[config.mk]
export PLATFORM = asap7
export DESIGN_NAME = fetch_stage
export DESIGN_NICKNAME = d
export VERILOG_FILES = /design/src/rtl/fetch_pkg.sv /design/src/rtl/fetch_queue.sv /design/src/rtl/fetch_stage.sv
export SDC_FILE = /design/constraint.sdc
export NUM_CORES = 1
export LEC_CHECK = 0
export BUFFER_PORTS_ARGS = -buffer_cell BUFx2_ASAP7_75t_R
export CAP_MARGIN = 20
export CORE_MARGIN = 1
export CORE_UTILIZATION = 50
export CORNER = WC
export DETAILED_ROUTE_END_ITERATION = 8
export PLACE_DENSITY = 0.78
export SYNTH_ARGS = -nofsm -noshare
export SYNTH_HDL_FRONTEND = slang
export SYNTH_SLANG_ARGS = --single-unit
[constraint.sdc]
# times in ps, capacitances in fF
create_clock -name clk -period 955 [get_ports clk]
set_input_delay 191 -clock clk [delete_from_list [all_inputs] [get_ports clk]]
set_output_delay 191 -clock clk [all_outputs]
set_load 5 [all_outputs]
[src/rtl/fetch_pkg.sv]
// ----------------------------------------------------------------------------
// fetch_pkg
//   Shared types and constants for the instruction fetch front end.
//   - fetch_entry_t    : {pc, inst} pair held in the instruction queue
//   - DEFAULT_RESET_PC : first PC fetched after reset
// ----------------------------------------------------------------------------
package fetch_pkg;

    localparam logic [31:0] DEFAULT_RESET_PC = 32'h1eceb000;

    typedef struct packed {
        logic [31:0] pc;
        logic [31:0] inst;
    } fetch_entry_t;

endpackage

[src/rtl/fetch_queue.sv]
// ----------------------------------------------------------------------------
// fetch_queue
//   Synchronous FIFO of fetch_entry_t used as the fetch -> decode buffer.
//   Ports:
//     clk, rst   clock, synchronous active-high reset
//     flush      discard all entries this edge (overrides enq/deq)
//     enq        push enq_data at the edge
//     enq_data   entry to push
//     deq        pop the head at the edge (ignored when empty)
//     deq_data   current head entry (valid when !empty)
//     count      number of stored entries, 0..DEPTH
//     empty      count == 0
//   DEPTH must be a power of two >= 2 so the pointers wrap naturally.
// ----------------------------------------------------------------------------
module fetch_queue
    import fetch_pkg::*;
#(
    parameter  int DEPTH = 4,
    localparam int CW    = $clog2(DEPTH + 1)
) (
    input  logic          clk,
    input  logic          rst,
    input  logic          flush,
    input  logic          enq,
    input  fetch_entry_t  enq_data,
    input  logic          deq,
    output fetch_entry_t  deq_data,
    output logic [CW-1:0] count,
    output logic          empty
);

    localparam int PW = $clog2(DEPTH);

    fetch_entry_t  mem_q [DEPTH];
    logic [PW-1:0] wr_ptr_q, wr_ptr_d;
    logic [PW-1:0] rd_ptr_q, rd_ptr_d;
    logic [CW-1:0] count_q, count_d;
    logic          do_enq, do_deq;

    always_comb begin
        // NOTE: every signal gets a default before any branch, so no path leaves one unassigned and no latch is inferred.
        do_enq   = enq && !flush;
        do_deq   = deq && !flush && (count_q != '0);
        wr_ptr_d = wr_ptr_q;
        rd_ptr_d = rd_ptr_q;
        count_d  = count_q;
        if (flush) begin
            wr_ptr_d = '0;
            rd_ptr_d = '0;
            count_d  = '0;
        end else begin
            if (do_enq) wr_ptr_d = wr_ptr_q + PW'(1);
            if (do_deq) rd_ptr_d = rd_ptr_q + PW'(1);
            count_d = count_q + CW'(do_enq) - CW'(do_deq);
        end
    end

    always_ff @(posedge clk) begin
        // NOTE: sequential state uses non-blocking assignments so every flop samples pre-edge values.
        if (rst) begin
            wr_ptr_q <= '0;
            rd_ptr_q <= '0;
            count_q  <= '0;
        end else begin
            wr_ptr_q <= wr_ptr_d;
            rd_ptr_q <= rd_ptr_d;
            count_q  <= count_d;
        end
    end

    // NOTE: the storage array has no reset; the pointers and count alone decide which entries are live.
    always_ff @(posedge clk) begin
        if (do_enq) mem_q[wr_ptr_q] <= enq_data;
    end

    assign deq_data = mem_q[rd_ptr_q];
    assign count    = count_q;
    assign empty    = (count_q == '0);

    // The fetch stage's credit scheme means a push never meets a full queue
    // unless the same edge also pops.
    assert property (@(posedge clk) disable iff (rst || flush)
                     (enq && !deq) |-> (count_q < CW'(DEPTH)));

endmodule

[src/rtl/fetch_stage.sv]
// ----------------------------------------------------------------------------
// fetch_stage
//   Instruction fetch front end: holds the PC, issues aligned 32-bit reads
//   on a fixed 1-cycle-latency memory port, and buffers {pc, inst} pairs in
//   fetch_queue for decode. A redirect loads a new PC and flushes both the
//   queue and any read still in flight.
//   Ports:
//     clk, rst        clock, synchronous active-high reset
//     imem_addr       read address (word aligned)
//     imem_rmask      4'hF when a read is issued this cycle, else 4'h0
//     imem_rdata      read data, valid with imem_resp
//     imem_resp       response to the read issued the previous cycle
//     redirect_valid  load redirect_pc and flush this cycle
//     redirect_pc     redirect target; bits [1:0] are ignored
//     deq_ready       decode accepts the head entry
//     deq_valid       head entry present
//     deq_pc          PC of the head instruction
//     deq_inst        head instruction word
// ----------------------------------------------------------------------------
module fetch_stage
    import fetch_pkg::*;
#(
    parameter logic [31:0] RESET_PC    = DEFAULT_RESET_PC,
    parameter int          QUEUE_DEPTH = 4
) (
    input  logic        clk,
    input  logic        rst,
    output logic [31:0] imem_addr,
    output logic [3:0]  imem_rmask,
    input  logic [31:0] imem_rdata,
    input  logic        imem_resp,
    input  logic        redirect_valid,
    input  logic [31:0] redirect_pc,
    input  logic        deq_ready,
    output logic        deq_valid,
    output logic [31:0] deq_pc,
    output logic [31:0] deq_inst
);

    localparam int          CW      = $clog2(QUEUE_DEPTH + 1);
    localparam logic [CW:0] CREDITS = (CW + 1)'(QUEUE_DEPTH);

    logic [31:0]   pc_q, pc_d;
    logic          inflight_q, inflight_d;
    logic [31:0]   inflight_pc_q, inflight_pc_d;

    logic [CW-1:0] q_count;
    logic          q_empty;
    logic [CW:0]   credit_used;
    logic          issue;
    logic          enq;
    logic          deq;
    fetch_entry_t  enq_data;
    fetch_entry_t  deq_data;

    always_comb begin
        // Queue slots plus the read in flight are the credits in use; issuing
        // only while one is free means a response always finds room.
        credit_used = {1'b0, q_count} + {{CW{1'b0}}, inflight_q};
        issue       = !rst && !redirect_valid && (credit_used < CREDITS);

        pc_d          = pc_q;
        inflight_d    = issue;
        inflight_pc_d = inflight_pc_q;
        if (redirect_valid) begin
            pc_d = {redirect_pc[31:2], 2'b00};
        end else if (issue) begin
            pc_d          = pc_q + 32'd4;
            inflight_pc_d = pc_q;
        end

        // A response landing in a redirect cycle belongs to the old stream.
        enq      = imem_resp && inflight_q && !redirect_valid;
        enq_data = '{pc: inflight_pc_q, inst: imem_rdata};
        deq      = !q_empty && deq_ready && !redirect_valid;
    end

    always_ff @(posedge clk) begin
        if (rst) begin
            pc_q          <= RESET_PC;
            inflight_q    <= 1'b0;
            inflight_pc_q <= '0;
        end else begin
            pc_q          <= pc_d;
            inflight_q    <= inflight_d;
            inflight_pc_q <= inflight_pc_d;
        end
    end

    fetch_queue #(
        .DEPTH (QUEUE_DEPTH)
    ) u_queue (
        .clk      (clk),
        .rst      (rst),
        .flush    (redirect_valid),
        .enq      (enq),
        .enq_data (enq_data),
        .deq      (deq),
        .deq_data (deq_data),
        .count    (q_count),
        .empty    (q_empty)
    );

    assign imem_addr  = pc_q;
    assign imem_rmask = issue ? 4'hF : 4'h0;
    assign deq_valid  = !q_empty;
    assign deq_pc     = deq_data.pc;
    assign deq_inst   = deq_data.inst;

    // The memory answers only reads that were issued; anything else is a
    // protocol error on the memory side.
    assert property (@(posedge clk) disable iff (rst) imem_resp |-> inflight_q);

endmodule

==> results.py, run 1 <==
metrics = {
    "die": {
        "ioPinCount": 170,
        "num_rows": 76,
        "die_h_um": 22.7,
        "die_w_um": 22.7,
        "start_util_pct": 50.6,
        "core-area_um2": 423,
        "design.die.area_um2": 515,
    },
    "detailed_routing": {
        "dr.first_iter.drc_count": 316,
        "dr.pass1.iters": 4,
        "vias": 14442,
        "wl_mm": 4.14,
        "drc": 0,
        "final_antenna_net_count": 0,
        "wl_per_cell_um": 2.09,
        "drt-m2-wl_mm": 1.70,
        "m3_length_mm": 1.91,
        "vias_per_cell": 7.31,
        "highest_layer": "M5",
        "wl_m4_um": 401,
    },
    "clock_tree": {
        "cts_hold_buffers": 0,
        "clock_path_buffers": 3,
        "ctsResizeCount": 0,
        "htree_levels": 2,
        "cts_root_buf": "BUFx4",
        "numCtsBuffers": 40,
        "clkTransAtPathRegs_ps": 23,
        "cts_setup_buffers": 0,
        "cts_tree": "built",
        "clock-sinks": 318,
        "clk_latency_ps": 145,
    },
    "sta": {
        "drv_slew": 0,
        "timing.final.crit_period_ps": 888,
        "worstMarginPinSlew_ps": 276,
        "hold_viol_final": 0,
        "rsz0062_at_grt": "no",
        "skew_ps": 9.95,
        "relSlewSlack_pct": 13.6,
        "tns_ps": 0,
        "worst_slack_ps": 66.5,
        "fmax_mhz": 1130,
        "holdWs_ps": 80.6,
        "setup_violations": 0,
        "finalCritPeriodShare_pct": 93.0,
    },
    "yosys": {
        "yosysUniqueCellTypes": 35,
        "synth_compound_area_share_pct": 26.2,
        "synth-seq-area-share_pct": 43.3,
        "syn_inst": 1716,
        "synth_simple_gate_area_share_pct": 21.1,
        "synthXorXnorAreaFrac_pct": 0.374,
        "synthesis.area_um2": 214,
        "synth_fa_ha_area_share_pct": 0.0953,
        "yosys_warnings": 1,
        "syn_area_per_cell_um2": 0.125,
        "synth-seq-cells": 318,
        "synth_comb_area_leader": "compound AO/OA/AOI/OAI gates",
    },
    "global_routing": {
        "grt-ovfl-total": 0,
        "grt_max_degree": 68,
        "grt_pass1_vias": 13412,
        "grt_use_total_pct": 9.65,
        "grt_pass1_wl_mm": 6.56,
    },
    "critical_path": {
        "cp.arrival_ps": 697,
        "r2r_end": "imem_addr[14]",
        "worstSetupEndpointType": "output port",
        "required_ps": 764,
        "worstSetupEndpoint": "deq_inst[21]",
        "r2r-start": "u_queue.count[1]",
        "crit_fanout": 35,
        "rrSetupSlack_ps": 427,
        "worstRegToRegCells": 6,
        "setup.worst_path.class": "reg2out",
        "start_kind": "flip-flop",
    },
    "layout": {
        "fin_util_pct": 54.5,
        "fillers": 2171,
        "syn_to_final_growth_pct": 7.69,
        "finalNetCount": 1869,
        "diodes": 0,
        "final_cells": 1976,
        "drive_gt1_share_pct": 32.5,
    },
    "placement": {
        "dpl.cell_count": 1909,
        "place_ws_ps": 205,
        "place.port_buffers": 163,
        "dp_hpwl_mm": 2.73,
        "gp_congestion": 0.542,
    },
    "status": {
        "status": "completed",
    },
    "worst_hold_path": {
        "hp-class": "in2reg",
    },
    "pwr": {
        "p_per_area_nw_per_um2": 3160,
        "power.leakage_nw": 3030,
        "vdd_drop_max_v": 0.00141,
    },
    "run": {
        "drv_cap": 0,
    },
}
## cells in the final DEF (no fill, tap or decap), types with 3 or more instances in the layout
cell      count
AND2x2      137
AND3x1       15
AND5x1        3
AO21x1      282
AO221x1       9
AO32x1        9
AOI211x1      8
AOI21x1      68
BUFx2       192
BUFx3         9
BUFx4         5
BUFx4f        5
BUFx5         5
BUFx8        36
DFFHQNx1    316
INVx1       173
INVx3         3
NAND2x1     148
NOR2x1      147
OA211x2      88
OA21x2       87
OR2x2         5
OR3x1        31
OR4x1         8
OR4x2         4
TIELOx1       4
XNOR2x2       4
## worst max-delay path: stages, from the launching register on
cell and delay, ps:
DFFHQNx3 163, INVx2 121, BUFx2 120, OA211x2 57, AO21x1 29, BUFx2 45
## through the flow
stage,total power [mW],cell area [um^2]
after floorplan,0.472,214
after global placement,0.502,222
after detailed placement,0.503,222
after CTS,0.733,231
after global routing,0.750,231
final,0.729,231
## sequential cells by signal (all words and copies together), names as in the netlist, named ones only
name and flops:
imem_addr 30, u_queue.wr_ptr_q 2, u_queue.count 3, inflight_pc_q 30, u_queue.rd_ptr_q 2, inflight_q 1
u_queue.mem_q 248
## how the worst min path moves through the flow
stage / from / to / slack (ps) / cells past startpoint
floorplan: u_queue.mem_q[2][36] / u_queue.mem_q[2][36] / 79 / 1
finish: redirect_pc[10] / imem_addr[10] / 81 / 3
global route: redirect_pc[10] / imem_addr[10] / 67 / 3
global placement: u_queue.mem_q[2][53] / u_queue.mem_q[2][53] / 81 / 1
detailed placement: u_queue.mem_q[2][42] / u_queue.mem_q[2][42] / 81 / 1
CTS: redirect_pc[10] / imem_addr[10] / 73 / 3
## where the power goes
| group | switching, mW | total (mW) | internal, mW |
|---|---|---|---|
| combinational | 0.0706 | 0.133 | 0.0601 |
| sequential | 0.0136 | 0.360 | 0.345 |
| clock | 0.107 | 0.236 | 0.129 |
## cell families (layout without fill, tap and decap cells)
group,count (synthesis),after routing
AOI/OAI and AO/OA,556,556
xor gates and xnor gates,5,5
adders and majority gates,1,1
buffers and inverters,326,431
DFF,318,318
other,1,4
and+or+nand+nor,509,509
## synth_stat cells (all sizes together)
master / n / area (um^2)
DFFHQN: 318 / 92.7
OR5: 3 / 0.379
INV: 175 / 7.65
AOI21: 68 / 7.93
AO221: 9 / 1.31
TIELO: 1 / 0.0437
NAND2: 148 / 12.9
OR4: 12 / 1.28
AOI22: 1 / 0.146
AND2: 137 / 12.0
FA: 1 / 0.204
XOR2: 1 / 0.160
AO222: 1 / 0.175
OR2: 7 / 0.671
AND4: 2 / 0.204
NAND3: 1 / 0.160
AO22: 1 / 0.131
AO32: 9 / 1.05
AO21: 282 / 24.7
BUF: 151 / 11.3
XNOR2: 4 / 0.642
NOR2: 147 / 12.9
AND3: 15 / 1.31
OR3: 32 / 2.81
OAI21: 2 / 0.233
AND5: 3 / 0.350
OA211: 88 / 10.3
OA21: 87 / 8.88
NOR3: 2 / 0.321
AOI211: 8 / 1.40
## per-layer routing
metal | vias up | track usage, %
M7 | - | 0
M6 | 0 | 0
M5 | 0 | 2.36
M4 | 127 | 2.51
M3 | 768 | 19.0
M2 | 7754 | 23.3
M1 | 5793 | -
## layout make-up
class                      instances  area [um^2]  share of cell area [%]
clock inverter                     3        0.219                  0.0948
multi-input combinational       1071          102                    44.4
timing repair buffer             189         14.2                    6.16
inverter                         175         7.68                    3.33
tie                                4        0.175                  0.0758
tap                              152         4.43                    1.92
clock buffer                      64         8.70                    3.77
sequential                       318         92.8                    40.2
No activity file was read; power rests on OpenSTA's default activity.
==> run 2: changes to the inputs <==
Settings changed: ABC_AREA set to 1, ABC_CLOCK_PERIOD_IN_PS set to 955, HOLD_SLACK_MARGIN set to 3.0.
==> run 2 against run 1 <==
  * Combinational power increased by 11%
  * Worst setup slack better by 35 ps
  * Flip-flop and latch count unchanged
  * Utilization down 0.30 points
  * Clock power increased by 2%
  * Largest cell class unchanged
  * Non-clock buffer count decreased by 4
  * Count of clock-buffer cells in the layout increased by 2
==> results.py, run 2 <==
metrics = {
    "yosys": {
        "synthTopCellsByArea": "DFFHQNx1 (44%), AO21x1 (20%), NOR2x1 (13%)",
        "synth_top_area_cell": "DFFHQNx1",
        "yosys_warnings": 1,
        "synth_most_common_cell": "AO21x1",
        "ys_async_sr_fraction_pct": 0,
        "syn_inst": 1640,
        "synthFlopType": "DFFHQNx1",
        "yosysUniqueCellTypes": 34,
        "syn_area_per_cell_um2": 0.129,
        "synth-seq-cells": 318,
        "synth-seq-area-share_pct": 43.7,
        "synthDominantCellAreaShare_pct": 43.7,
        "netlist_top_cells_count": "AO21x1 (491), DFFHQNx1 (318), NOR2x1 (306)",
        "synthesis.area_um2": 212,
    },
    "placement": {
        "gp_congestion": 0.534,
        "place.port_buffers": 163,
        "placed_area_um2": 220,
        "dp_hpwl_mm": 2.69,
    },
    "clock_tree": {
        "htree_levels": 2,
        "cts_setup_buffers": 0,
        "cts_root_buf": "BUFx4",
        "clock-sinks": 318,
        "cts_hold_buffers": 0,
        "cts_tree": "built",
        "numCtsBuffers": 40,
        "clock_path_buffers": 3,
        "clk_latency_ps": 143,
        "ctsResizeCount": 0,
        "clkTransAtPathRegs_ps": 23,
    },
    "global_routing": {
        "grt_use_total_pct": 9.62,
        "grt_pass1_vias": 13009,
        "grt_max_degree": 103,
        "grt-ovfl-total": 0,
        "grt_pass1_wl_mm": 6.50,
    },
    "sta": {
        "worstMarginPinSlew_ps": 258,
        "tns_ps": 0,
        "skew_ps": 10.2,
        "drv_slew": 0,
        "relSlewSlack_pct": 19.4,
        "hold_viol_final": 0,
        "fmax_mhz": 1170,
        "rsz0062_at_grt": "no",
        "setup_violations": 0,
        "finalCritPeriodShare_pct": 89.4,
        "timing.final.crit_period_ps": 853,
    },
    "critical_path": {
        "required_ps": 764,
        "worstRegToRegCells": 8,
        "setup.worst_path.class": "reg2out",
        "critPathSlowestCell": "DFFHQNx3",
        "crit_chain": "INVx4 -> BUFx5 -> AO21x1 -> AO21x1 -> NAND2x1 -> BUFx2",
        "start_kind": "flip-flop",
        "crit_top_cell": "AO21x1",
        "crit_fanout": 48,
        "crit_buf_inv": 3,
        "cp.arrival_ps": 662,
        "max_stage_delay_ps": 163,
        "worstSetupEndpointType": "output port",
        "r2r_end": "u_queue.mem_q[1][30]",
        "rrSetupSlack_ps": 399,
        "critical_path.top_delay_family": "buffers and inverters",
        "r2r-start": "inflight_q",
    },
    "die": {
        "ioPinCount": 170,
        "die_h_um": 22.6,
        "die_w_um": 22.6,
        "core-area_um2": 422,
        "start_util_pct": 50.3,
        "num_rows": 76,
        "design.die.area_um2": 511,
    },
    "detailed_routing": {
        "vias_per_cell": 7.21,
        "drc": 0,
        "drt-m2-wl_mm": 1.68,
        "m3_length_mm": 1.86,
        "dr.first_iter.drc_count": 382,
        "dr.pass1.iters": 4,
        "vias": 13866,
        "wl_m4_um": 442,
        "wl_per_cell_um": 2.13,
        "final_antenna_net_count": 0,
        "wl_mm": 4.09,
    },
    "layout": {
        "regMostFlops": "u_queue.mem_q",
        "finalNetCount": 1816,
        "drive_gt1_share_pct": 20.3,
        "syn_to_final_growth_pct": 7.80,
        "diodes": 0,
        "final_cell_mix": "AO21x1 (491), DFFHQNx1 (316), NOR2x1 (306)",
        "fillers": 2176,
        "finalInstanceArea_um2": 229,
        "final_common_cell": "AO21x1",
        "largest_reg_flops": 248,
    },
    "worst_hold_path": {
        "whs_path_depth": 3,
        "whs_endpoint": "imem_addr[21]",
        "hold_start": "redirect_pc[21]",
        "hp-class": "in2reg",
    },
    "pwr": {
        "p_per_area_nw_per_um2": 3280,
        "power.leakage_nw": 2760,
        "vdd_drop_max_v": 0.00172,
    },
    "status": {
        "status": "completed",
    },
    "run": {
        "drv_cap": 0,
    },
}
[run 2: worst max path at each step]
stage          depth (start not counted)              endpoint           start
6_report                               6            deq_pc[11]       flip-flop
5_1_grt                                6            deq_pc[11]       flip-flop
4_1_cts                                6            deq_pc[11]       flip-flop
3_5_place_dp                           9  u_queue.mem_q[1][30]  redirect_valid
3_3_place_gp                           9  u_queue.mem_q[1][30]  redirect_valid
2_1_floorplan                          8         imem_rmask[0]             rst
[run 2: cell families (layout without fill, tap and decap cells)]
group	count (synthesis)	in the layout	synth area share [%]
buffers and inverters	201	329	7.03
adder cells (fa/ha/maj)	1	1	0.0962
AND/OR/NAND/NOR	461	461	19.6
AO/OA/AOI/OAI	648	648	28.8
XOR/XNOR	10	10	0.756
other	1	4	0.0206
flip-flops	318	318	43.7
[run 2: stage by stage]
step           util (%)  hold slack (ps)  std cells  setup slack, ps  power, mW
2_1_floorplan         -             83.0       1643              291      0.488
4_1_cts            54.2             72.0       1923              109      0.755
6_report           54.2             80.7       1923              102      0.750
3_3_place_gp       52.0             89.2       1856              269      0.519
5_1_grt            54.2             67.4       1923             71.0      0.773
3_5_place_dp       52.0             89.7       1856              262      0.520
[run 2: power breakdown]
group          internal [mW]  switching (mW)  total [mW]
clock                  0.135           0.105       0.241
sequential             0.346          0.0155       0.362
combinational         0.0677          0.0779       0.147
[run 2: worst register-to-register path: stages (launching register included)]
cell and delay [ps]:
DFFHQNx1 82, INVx1 22, AND3x4 43, INVx2 21, OR2x6 48, NOR2x2 101, BUFx3 142, NOR2x1 47
AO21x1 39
[run 2: layout make-up]
class                           count  area [um^2]  area share (%)
Sequential cell                   318         92.8            40.6
Timing Repair Buffer              185         14.1            6.17
Clock buffer                       66         9.11            3.98
Tap cell                          152         4.43            1.94
Clock inverter                      1        0.102          0.0446
Inverter                           77         3.53            1.54
Tie cell                            4        0.175          0.0765
Multi-Input combinational cell   1120          105            45.7
[run 2: layer usage]
| layer | vias to the layer above | part of all wire [%] | track usage (%) |
|---|---|---|---|
| M6 | 0 | 0 | 0 |
| M4 | 125 | 11 | 2.81 |
| M1 | 5646 | - | - |
| M7 | - | 0 | 0 |
| M2 | 7372 | 41 | 23.4 |
| M5 | 0 | 2.7 | 2.26 |
| M3 | 723 | 45 | 18.6 |
